File: src/rtl/spi_ram_ctrl.sv
// rtl/spi_ram_ctrl.sv - SPI frame command sequencer driving a single-port synchronous RAM
// Optional ADDR_AUTOINC_EN: post-increment write/read addresses and keep reads armed for streaming.
module spi_ram_ctrl #(
  parameter int ADDR_W     = 8,
  parameter int RD_TIMEOUT = 16
) (
  input  logic              clk,
  input  logic              rst,
  input  logic              rx_valid,
  input  logic [9:0]        rx_data,
  output logic              tx_valid,
  output logic [7:0]        tx_data,
  output logic              mem_en,
  output logic              mem_we,
  output logic [ADDR_W-1:0] mem_addr,
  output logic [7:0]        mem_wdata,
  input  logic [7:0]        mem_rdata,
  input  logic              mem_rvalid,
  output logic              busy,
  output logic              err_seq,
  output logic              err_ovr,
  output logic              err_tmo,
  input  logic              err_clr
);

  localparam int CW = $clog2(RD_TIMEOUT + 1);
  localparam logic [CW-1:0] TMO_LAST = CW'(RD_TIMEOUT - 1);

  typedef enum logic [2:0] {S_IDLE, S_WR, S_RD_REQ, S_RD_WAIT, S_TX} state_t;

  state_t            state, state_nx;
  logic [ADDR_W-1:0] wr_addr, wr_addr_nx, rd_addr, rd_addr_nx;
  logic [7:0]        wdata_reg, wdata_nx, tx_data_nx;
  logic              rd_armed, rd_armed_nx;
  logic [CW-1:0]     cnt, cnt_nx;
  logic              seq_set, ovr_set, tmo_set;
  logic [1:0]        cmd;

  assign cmd  = rx_data[9:8];
  assign busy = (state != S_IDLE);

  always_comb begin
    state_nx    = state;
    wr_addr_nx  = wr_addr;
    rd_addr_nx  = rd_addr;
    wdata_nx    = wdata_reg;
    tx_data_nx  = tx_data;
    rd_armed_nx = rd_armed;
    cnt_nx      = cnt;
    seq_set     = 1'b0;
    ovr_set     = 1'b0;
    tmo_set     = 1'b0;
    case (state)
      S_IDLE: begin
        if (rx_valid) begin
          case (cmd)
            2'b00: wr_addr_nx = rx_data[ADDR_W-1:0];
            2'b01: begin
              wdata_nx = rx_data[7:0];
              state_nx = S_WR;
            end
            2'b10: begin
              rd_addr_nx  = rx_data[ADDR_W-1:0];
              rd_armed_nx = 1'b1;
            end
            default: begin
              if (rd_armed) state_nx = S_RD_REQ;
              else          seq_set  = 1'b1;
            end
          endcase
        end
      end
      S_WR: begin
        state_nx = S_IDLE;
`ifdef ADDR_AUTOINC_EN
        wr_addr_nx = wr_addr + 1'b1;
`endif
      end
      S_RD_REQ: begin
        cnt_nx   = '0;
        state_nx = S_RD_WAIT;
      end
      S_RD_WAIT: begin
        // rvalid is checked first so it wins over the final timeout count
        if (mem_rvalid) begin
          tx_data_nx = mem_rdata;
          state_nx   = S_TX;
        end else if (cnt == TMO_LAST) begin
          tmo_set     = 1'b1;
          rd_armed_nx = 1'b0;
          state_nx    = S_IDLE;
        end else begin
          cnt_nx = cnt + 1'b1;
        end
      end
      S_TX: begin
        state_nx = S_IDLE;
`ifdef ADDR_AUTOINC_EN
        rd_addr_nx = rd_addr + 1'b1;
`else
        rd_armed_nx = 1'b0;
`endif
      end
      default: state_nx = S_IDLE;
    endcase
    if (rx_valid && state != S_IDLE) ovr_set = 1'b1;
  end

  // Strobes are registered from the next state so they line up with WR/RD_REQ
  always_ff @(posedge clk or posedge rst) begin
    if (rst) begin
      state     <= S_IDLE;
      wr_addr   <= '0;
      rd_addr   <= '0;
      wdata_reg <= '0;
      rd_armed  <= 1'b0;
      cnt       <= '0;
      tx_valid  <= 1'b0;
      tx_data   <= '0;
      mem_en    <= 1'b0;
      mem_we    <= 1'b0;
      mem_addr  <= '0;
      mem_wdata <= '0;
      err_seq   <= 1'b0;
      err_ovr   <= 1'b0;
      err_tmo   <= 1'b0;
    end else begin
      state     <= state_nx;
      wr_addr   <= wr_addr_nx;
      rd_addr   <= rd_addr_nx;
      wdata_reg <= wdata_nx;
      rd_armed  <= rd_armed_nx;
      cnt       <= cnt_nx;
      tx_valid  <= (state_nx == S_TX);
      tx_data   <= tx_data_nx;
      mem_en    <= (state_nx == S_WR) || (state_nx == S_RD_REQ);
      mem_we    <= (state_nx == S_WR);
      mem_addr  <= (state_nx == S_WR) ? wr_addr_nx : rd_addr_nx;
      mem_wdata <= wdata_nx;
      err_seq   <= seq_set | (err_seq & ~err_clr);
      err_ovr   <= ovr_set | (err_ovr & ~err_clr);
      err_tmo   <= tmo_set | (err_tmo & ~err_clr);
    end
  end

endmodule

File: config.mk
export PLATFORM = ihp-sg13g2
export DESIGN_NAME = spi_ram_ctrl
export DESIGN_NICKNAME = d
export VERILOG_FILES = /design/src/rtl/spi_ram_ctrl.sv
export SDC_FILE = /design/constraint.sdc
export NUM_CORES = 1
export LEC_CHECK = 0
export ABC_AREA = 1
export ABC_CLOCK_PERIOD_IN_PS = 2150
export BUFFER_PORTS_ARGS = -buffer_cell sg13g2_buf_2
export CAP_MARGIN = 40
export CORE_UTILIZATION = 53
export DETAILED_ROUTE_END_ITERATION = 8
export PLACE_DENSITY = 0.87
export SLEW_MARGIN = 20
export SYNTH_ARGS = -nofsm -noshare
export SYNTH_HDL_FRONTEND = slang
export SYNTH_SLANG_ARGS = --single-unit
File: constraint.sdc
create_clock -name clk -period 2.15 [get_ports clk]
set_clock_uncertainty 0.1 [all_clocks]
set_input_delay 0.645 -clock clk [delete_from_list [all_inputs] [get_ports clk]]
set_output_delay 0.645 -clock clk [all_outputs]
set_load 0.01 [all_outputs]
==> metrics.txt, run 1 <==
status finished, final reports clean; number of synthesis warnings 1; Hold Vio Cnt, Final 0; Cell Area, Synth 0.00408 mm2; Routed Antenna Nets 0; max-cap viol count 0; setup_tns 0 ns; Clock Latency Late Sink 0.23 ns; wire length on Metal4 between 90 and 100 um; CP required 1.40 ns; Hold-fix buffers, CTS 0; Gate Count Post-Synth 219; diode count 0; Worst Tran Pin Value 0.274 ns; IO Count 54; clk buf depth 2; Synth area leader dfrbpq_1; clk sinks 54; clock slew at reported path FFs around 0.050 ns; Seq/Total Area, Yosys approximately 65%; port bufs 53; largest net degree at the start of global routing 9; DRC 0; r2r setup slk between 0.8 and 0.9 ns; FF-to-FF End mem_addr[0]$_DFF_PP0_; first-pass GRT wire length 10900 um; Num CTS Buffers 9; slew margin rel. around nine tenths; initial core utilization 56.2%; R2R depth 7; Detailed Route Iter0 Violations between 70 and 80; Die Footprint approximately 0.015 mm2; Worst Setup End Kind primary output; area of the core 0.00726 mm2; count leader, synth dfrbpq_1; drt first pass iters 4; initial antenna violation count 0; synth unique cells 23; final net count 315; clock tree from TritonCTS done; max-fanout violation count 0; # resized after CTS 0; Tmin final roughly 1.6 ns; RSZ-0062 raised after global routing no; Hold Crit Class register to register; Pwr Density between 600 and 700 mW/mm2; area share of the leading cell type in the synthesized netlist 64.8%; reg2reg start state[0]$_DFF_PP0_; Worst Hold Depth 2; WS Path Type register to primary output; share of layout cells above drive strength 1 between 20% and 30%; Post-Route WL roughly 6600 um; FF+latch area approximately 0.0026 mm2; Die Height 123 um; Final Cell Area around 0.0047 mm2; dpl cell area 0.00458 mm2; clock root cell buf_4; Avg Cell Area, Syn 18.6 um2; GRT Overall Usage approximately 6.4%; crit share post-route 72.3%; number of tapcells 0; WL/cell about 23 um; Layout Area Growth over Synthesis 15.6%; top_reg_cell synth dfrbpq_1; global placer's final weighted congestion between 0.5 and 0.6; CP Max Fanout 5; Mapped Nets about 240; FMAX 0.644 GHz; vias in the first global route approximately 1700; register bit total from synthesis 54; critical path startpoint category register; H-tree Lvls 3; Final Max Slew Viols 0; # rows 22; routed vias about 1600; Hold Path End err_ovr$_DFF_PP0_; leak pwr between 0.15 and 0.2 uW; DP HPWL 5310 um; VDD IR-drop max approximately 0.0037 V; Hold Crit Start err_ovr$_DFF_PP0_; worst path arrival time about 0.81 ns; Setup violations, final 0; top cells by area, synth dfrbpq_1, nand2_1, nor2_1; postcts setup bufs 0; Metal3 routed WL 2610 um; vias per std cell 5.43; total gr overflow 0; Fill cells ~340; wl on Metal2 about 3900 um; Post-synth top cells dfrbpq_1, nand2_1, inv_1, nor2_1; multi-input combinational cell area approximately 0.0012 mm2; Die Width about 120 um
-- cells by family (layout without fill, tap and decap cells) --
logic type,count (synthesis),count (layout),share of synthesized area [%]
AOI/OAI and AO/OA,38,38,8.62
DFF,54,54,64.8
buffers and inverters,37,110,6.93
and+or+nand+nor,82,82,16.1
muxes,8,8,3.56
-- critical path: stages (launching register included) --
cell	delay, ns
dfrbpq_1	0.19
nand2b_2	0.12
nor2_2	0.13
inv_4	0.05
buf_2	0.09
-- cell type report --
class                      instances  share of cell area, %
clock buffer                       9                   2.77
multi-input combinational        128                   24.4
sequential                        54                   56.0
clock inverter                     2                  0.231
timing repair buffer              71                   13.0
inverter                          28                   3.50
-- through the flow --
step	utilization, %	cells	hold WS [ns]	power, uW	setup WS (ns)
floorplan	-	219	0.175	2370	0.251
global placement	63.0	281	0.184	2640	0.498
detailed placement	63.0	281	0.189	2670	0.472
CTS	65.0	292	0.203	3020	0.592
global route	65.0	292	0.219	3150	0.533
finish	65.0	292	0.198	3000	0.596
-- layout by cell type (no fill, tap or decap) --
cell / Yosys / routed
a21o_1: 2 / 2
a21oi_1: 18 / 18
and2_1: 1 / 1
buf_1: 2 / 16
buf_2: 3 / 55
buf_4: 2 / 9
dfrbpq_1: 54 / 54
inv_1: 25 / 27
inv_2: 1 / 1
inv_4: 2 / 2
mux2_1: 8 / 8
nand2_1: 35 / 35
nand2_2: 1 / 1
nand2b_2: 1 / 1
nand3_1: 11 / 11
nor2_1: 23 / 23
nor2_2: 1 / 1
nor2b_1: 2 / 2
nor3_1: 5 / 5
nor3_2: 1 / 1
nor4_1: 1 / 1
o21ai_1: 18 / 18
-- how the worst max path moves through the flow --
stage | startpoint | slack (ns) | depth (start not counted) | end
4_1_cts | state[0]$_DFF_PP0_ | 0.59 | 4 | busy
2_1_floorplan | rst | 0.25 | 1 | cnt[0]$_DFFE_PP0P_
6_report | state[0]$_DFF_PP0_ | 0.60 | 4 | busy
3_3_place_gp | rx_valid | 0.50 | 8 | mem_addr[6]$_DFF_PP0_
3_5_place_dp | rx_valid | 0.47 | 8 | mem_addr[6]$_DFF_PP0_
5_1_grt | state[0]$_DFF_PP0_ | 0.53 | 4 | busy
-- per-layer routing --
metal	vias to the layer above	global-route usage (%)	share of wire (%)
Metal5	-	0	0
Metal1	892	-	-
Metal2	683	17.8	59
Metal4	0	0.123	1.4
Metal3	12	8.77	39
-- where the power goes --
group          switching [uW]  internal (uW)
Clock                     202            157
Combinational             346            282
Sequential                101           1910
(Power assumes the default switching activity.)
==> run 2: changes to the inputs <==
--- a/config.mk
+++ b/config.mk
@@ -5,11 +5,11 @@
 export SDC_FILE = /design/constraint.sdc
 export NUM_CORES = 1
 export LEC_CHECK = 0
-export ABC_AREA = 1
-export ABC_CLOCK_PERIOD_IN_PS = 2150
+export ABC_AREA = 0
+export ABC_CLOCK_PERIOD_IN_PS = 1600
 export BUFFER_PORTS_ARGS = -buffer_cell sg13g2_buf_2
 export CAP_MARGIN = 40
-export CORE_UTILIZATION = 53
+export CORE_UTILIZATION = 54
 export DETAILED_ROUTE_END_ITERATION = 8
 export PLACE_DENSITY = 0.87
 export SLEW_MARGIN = 20
==> constraint.sdc (replaced) <==
create_clock -name clk -period 1.6 [get_ports clk]
set_clock_uncertainty 0.1 [all_clocks]
set_input_delay 0.48 -clock clk [delete_from_list [all_inputs] [get_ports clk]]
set_output_delay 0.48 -clock clk [all_outputs]
set_load 0.01 [all_outputs]
==> run 2 against run 1 <==
Die area grew 3.3%; final cell count decreased by 3.4%; clock power grew 34%; highest routed layer unchanged; synthesized cell count down 8.2%.
==> metrics.txt, run 2 <==
status finished, final reports clean (unchanged); Routed Antenna Nets 0 (unchanged); clock slew at reported path FFs 0.05 ns (about the same); max-cap viol count 0 (unchanged); VDD IR-drop max 0.0114 V (was 0.00372 V); clk buf depth 2 (unchanged); slowest CP cell dfrbpq_1 (unchanged); Post-synth top cells dfrbpq_1, mux2_1, nand4_1, o21ai_1, inv_1 (was dfrbpq_1, nand2_1, inv_1, nor2_1); Clock Latency Late Sink 0.23 ns (about the same); first-pass GRT wire length 12700 um (was 10900 um); CP cell instances nor3_2 -> inv_2 -> buf_2 (was nand2b_2 -> nor2_2 -> inv_4 -> buf_2); commonest non-fill, non-tap cell in the layout dfrbpq_1 (was buf_2); share of layout cells above drive strength 1 24.1% (was 24.3%); routed vias 1800 (was 1587); area of the core 0.00776 mm2 (was 0.00726 mm2); post-layout util 65.1% (was 65.0%); largest net degree at the start of global routing 9 (unchanged); global placer's final weighted congestion 0.501 (was 0.537); Layout Area Growth over Synthesis 16.2% (was 15.6%); DP HPWL 6070 um (was 5310 um); port bufs 53 (unchanged); Mapped Nets 224 (was 242); WS Path Type register to primary output (unchanged); Num CTS Buffers 9 (unchanged); clock tree from TritonCTS done (unchanged); Hold-fix buffers, CTS 0 (unchanged); final net count 305 (was 315); Synth area leader dfrbpq_1 (unchanged); Final Max Slew Viols 0 (unchanged); CP required 1.02 ns (was 1.40 ns); total gr overflow 0 (unchanged); critical path startpoint category register (unchanged); top cells by area, synth dfrbpq_1, mux2_1, nand4_1 (was dfrbpq_1, nand2_1, nor2_1); Worst Setup End Kind primary output (unchanged); Worst Tran Pin Value 0.267 ns (was 0.274 ns); vias in the first global route 1945 (was 1712); CP Max Fanout 5 (unchanged); # resized after CTS 0 (unchanged); Die Width 125 um (was 123 um); WL/cell 27.7 um (was 22.7 um); Gate Count Post-Synth 201 (was 219); GRT Overall Usage 7.30% (was 6.38%); multi-input combinational cell area 0.00149 mm2 (was 0.00115 mm2); setup_tns 0 ns (unchanged); RSZ-0062 raised after global routing no (unchanged); crit share post-route around 85%; most frequent cells in the layout dfrbpq_1, buf_2, mux2_1 (was buf_2, dfrbpq_1, nand2_1); Seq/Total Area, Yosys 60.8% (was 64.8%); Fill cells 364 (was 343); top_reg_cell synth dfrbpq_1 (unchanged); clock root cell buf_4 (unchanged); postcts setup bufs 0 (unchanged); FMAX ~0.74 GHz; register bit total from synthesis 54 (unchanged); # rows 23 (was 22); initial core utilization 56.1% (was 56.2%); Avg Cell Area, Syn 21.7 um2 (was 18.6 um2); Die Height 125 um (was 123 um); slew margin rel. 89.3% (was 89.1%); leak pwr 0.201 uW (was 0.190 uW); number of synthesis warnings 1 (unchanged); Hold Crit Class register to register (unchanged); Hold Vio Cnt, Final 0 (unchanged); Pwr Density 874 mW/mm2 (was 635 mW/mm2); worst hold margin 0.198 ns (about the same); drt first pass iters 4 (unchanged); vias per std cell 6.38 (was 5.43); FF+latch area 0.00265 mm2 (unchanged); number of tapcells 0 (unchanged); Die Footprint 0.0156 mm2 (was 0.0151 mm2); count leader, synth dfrbpq_1 (unchanged); clk sinks 54 (unchanged); CP peak stage delay 0.22 ns (was 0.19 ns); worst path arrival time 0.78 ns (was 0.81 ns); Post-Route WL 7830 um (was 6620 um); max-fanout violation count 0 (unchanged); IO Count 54 (unchanged); Cell Area, Synth 0.00435 mm2 (was 0.00408 mm2); Tmin final roughly 1.4 ns; initial antenna violation count 0 (unchanged); Pwr Total 4420 uW (was 3000 uW); Detailed Route Iter0 Violations 75 (was 78); DRC 0 (unchanged); synth unique cells 28 (was 23); diode count 0 (unchanged); area share of the leading cell type in the synthesized netlist 60.8% (was 64.8%); Setup violations, final 0 (unchanged); H-tree Lvls 3 (unchanged)
-- run 2: final timing paths --
check	from	slack, ns	end	cells after the start
worst max-delay path	state[2]$_DFF_PP0_	0.24	busy	3
worst min-delay path	err_seq$_DFF_PP0_	0.20	err_seq$_DFF_PP0_	2
worst max register to register	state[2]$_DFF_PP0_	0.32	wr_addr[1]$_DFF_PP0_	5
worst min register to register	err_seq$_DFF_PP0_	0.20	err_seq$_DFF_PP0_	2
max in group asynchronous	rst	0.60	err_seq$_DFF_PP0_	4
min in group asynchronous	rst	0.52	state[1]$_DFF_PP0_	3
-- run 2: metal layers --
| layer | up-vias | routed length, um | track usage (%) |
|---|---|---|---|
| Metal5 | - | 0 | 0 |
| Metal3 | 55 | 3190 | 10.7 |
| Metal1 | 938 | - | - |
| Metal4 | 0 | 388 | 0.215 |
| Metal2 | 807 | 4240 | 19.5 |
-- run 2: cell type report --
class / count / area share [%]
inverter: 12 / 1.36
clock buffer: 9 / 2.58
sequential: 54 / 52.3
timing repair buffer: 82 / 14.0
clock inverter: 2 / 0.215
multi-input combinational: 123 / 29.5
-- run 2: cell families (layout without fill, tap and decap cells) --
| family | Yosys count | count (layout) | synth area share, % |
|---|---|---|---|
| buffers and inverters | 24 | 105 | 4.92 |
| DFF | 54 | 54 | 60.8 |
| and+or+nand+nor | 64 | 64 | 14.7 |
| muxes | 32 | 32 | 13.3 |
| AOI/OAI and AO/OA | 27 | 27 | 6.25 |
-- run 2: worst max-delay path, delay by kind of cell, from the launching register on --
kind	cells	cell delay, ns
flops	1	0.22
simple gates	1	0.16
buf+inv	2	0.16
-- run 2: report_power, final --
| part | total [uW] | switching [uW] | internal (uW) |
|---|---|---|---|
| logic | 1090 | 544 | 549 |
| registers | 2850 | 205 | 2640 |
| clock network | 481 | 269 | 211 |
| total | 4420 | 1020 | 3400 |
-- run 2: per-stage QoR --
step | instance area [um2] | cells | setup WS [ns]
2_1_floorplan | 4350 | 201 | 0.348
3_3_place_gp | 4920 | 271 | 0.241
3_5_place_dp | 4920 | 271 | 0.198
4_1_cts | 5060 | 282 | 0.237
5_1_grt | 5060 | 282 | 0.173
6_report | 5060 | 282 | 0.245
==> run 3: changes to the inputs <==
--- a/config.mk
+++ b/config.mk
@@ -6,7 +6,7 @@
 export NUM_CORES = 1
 export LEC_CHECK = 0
 export ABC_AREA = 0
-export ABC_CLOCK_PERIOD_IN_PS = 1600
+export ABC_CLOCK_PERIOD_IN_PS = 1300
 export BUFFER_PORTS_ARGS = -buffer_cell sg13g2_buf_2
 export CAP_MARGIN = 40
 export CORE_UTILIZATION = 54
==> constraint.sdc (replaced) <==
create_clock -name clk -period 1.3 [get_ports clk]
set_clock_uncertainty 0.1 [all_clocks]
set_input_delay 0.39 -clock clk [delete_from_list [all_inputs] [get_ports clk]]
set_output_delay 0.39 -clock clk [all_outputs]
set_load 0.01 [all_outputs]
==> run 3 against run 2 <==
Critical path depth did not move; flip-flop and latch count did not move; worst setup slack got worse by 0.16 ns; largest power group unchanged.
==> metrics.txt, run 3 (synthesized netlist as in run 2, its figures left out) <==
Setup violations, final 0 (unchanged); Routed Antenna Nets 0 (unchanged); slew margin rel. 90.0% (was 89.3%); status finished, final reports clean (unchanged); Pwr Density 1060 mW/mm2 (was 874 mW/mm2); clk buf depth 2 (unchanged); setup_tns 0 ns (unchanged); Die Footprint 0.0156 mm2 (unchanged); critical path startpoint category register (unchanged); CP Max Fanout 4 (was 5); clock root cell buf_4 (unchanged); max-fanout violation count 0 (unchanged); leak pwr 0.198 uW (was 0.201 uW); DRC 0 (unchanged); drt first pass iters 4 (unchanged); VDD IR-drop max 0.00649 V (was 0.0114 V); share of layout cells above drive strength 1 27.7% (was 24.1%); max-cap viol count 0 (unchanged); clock power share 10.8% (was 10.9%); initial core utilization 56.1% (unchanged); CP required 0.81 ns (was 1.02 ns); slowest CP cell dfrbpq_2 (was dfrbpq_1); commonest non-fill, non-tap cell in the layout buf_2 (was dfrbpq_1); WL/cell 27.3 um (was 27.7 um); Num CTS Buffers 9 (unchanged); first-pass GRT wire length 12200 um (was 12700 um); Net Switching 1250 uW (was 1020 uW); Post-Route WL 7790 um (was 7830 um); clock tree from TritonCTS done (unchanged); routed vias 1858 (was 1800); total gr overflow 0 (unchanged); IO Count 54 (unchanged); number of tapcells 0 (unchanged); most frequent cells in the layout buf_2, dfrbpq_1, mux2_1 (was dfrbpq_1, buf_2, mux2_1); initial antenna violation count 0 (unchanged); final net count 308 (was 305); vias in the first global route 1882 (was 1945); Final Max Slew Viols 0 (unchanged); WS Path Type register to primary output (unchanged); port bufs 53 (unchanged); Detailed Route Iter0 Violations 106 (was 75); CP cell instances nor3_2 -> inv_2 -> buf_2 (unchanged); H-tree Lvls 3 (unchanged); Layout Area Growth over Synthesis 18.3% (was 16.2%); # rows 23 (unchanged); sw frac 22.8% (was 23.1%); global placer's final weighted congestion 0.504 (was 0.501); Hold Crit Class register to register (unchanged); Int Pwr 4230 uW (was 3400 uW); largest net degree at the start of global routing 9 (unchanged); diode count 0 (unchanged); FMAX 0.820 GHz; vias per std cell 6.52 (was 6.38); sequential share of power 64.1% (was 64.4%); Hold Vio Cnt, Final 0 (unchanged); worst path arrival time 0.73 ns (was 0.78 ns); Tmin final around 1.2 ns; RSZ-0062 raised after global routing no (unchanged); crit share post-route a little over nine tenths; Worst Setup End Kind primary output (unchanged); dpl cell area 0.00499 mm2 (was 0.00492 mm2); CP peak stage delay 0.21 ns (was 0.22 ns); DP HPWL 5940 um (was 6070 um); Die Width 125 um (unchanged); area of the core 0.00776 mm2 (unchanged); Comb power frac 25.2% (was 24.7%); clk sinks 54 (unchanged); Die Height 125 um (unchanged); GRT Overall Usage 7.13% (was 7.30%); Clock Latency Late Sink 0.23 ns (about the same); Worst Tran Pin Value 0.250 ns (was 0.267 ns); Final Cell Area 0.00515 mm2 (was 0.00506 mm2); clock slew at reported path FFs 0.05 ns (about the same)
[run 3: cell types whose count changed in the layout (fill, tap and decap cells not counted), sizes merged]
cell / delta
buf: +3
[run 3: worst paths after layout]
kind	slack [ns]	depth (start not counted)	to	startpoint
max	0.08	3	busy	state[1]$_DFF_PP0_
min	0.21	2	err_seq$_DFF_PP0_	err_seq$_DFF_PP0_
max reg2reg	0.12	6	rd_addr[1]$_DFF_PP0_	state[1]$_DFF_PP0_
min reg2reg	0.21	2	err_seq$_DFF_PP0_	err_seq$_DFF_PP0_
max in group asynchronous	0.50	3	err_seq$_DFF_PP0_	rst
min in group asynchronous	0.32	2	cnt[2]$_DFFE_PP0P_	rst
[run 3: per-layer routing]
metal   vias to the layer above  track usage (%)  routed length, um
Metal1                      939                -                  -
Metal2                      839             19.7               4160
Metal3                       74             10.1               3210
Metal4                        6                0                361
Metal5                        -                0                 54
[run 3: power by group through the flow]
stage	clock network [uW]	logic [uW]	registers [uW]
after detailed placement	0	1360	3550
after CTS	609	1380	3520
after global placement	0	1320	3530
after global routing	679	1520	3570
after floorplan	0	810	3560
final	590	1380	3510
[run 3: area by class of cell]
| cell class | count | area, um2 |
|---|---|---|
| flip-flops and latches | 54 | 2650 |
| fillers | 363 | 2610 |
| multi-input cells | 123 | 1490 |
| repair buffers | 85 | 797 |
| clock buffers | 9 | 131 |
| inverters | 12 | 68.9 |
| clock inverters | 2 | 10.9 |
[run 3: stage by stage]
step                hold WS (ns)  power [uW]  util [%]  cells  setup WS [ns]
floorplan                  0.177        4370         -    201          0.138
global placement           0.178        4850      64.3    272         0.0968
detailed placement         0.194        4910      64.3    272         0.0493
global route               0.208        5770      66.3    285        0.00614
finish                     0.206        5480      66.3    285         0.0801
CTS                        0.210        5510      66.2    284         0.0612
[run 3: critical path, delay by kind of cell (launching register included)]
| family | cells | cell delay, ns |
|---|---|---|
| and+or+nand+nor | 1 | 0.13 |
| DFF | 1 | 0.21 |
| buffers and inverters | 2 | 0.15 |
[run 3: timing repair]
item	CTS	global route
pin swaps	1	1
hold buffers	0	0
endpoints found under the setup margin	1	12
setup buffers	1	1
resized for setup	0	3
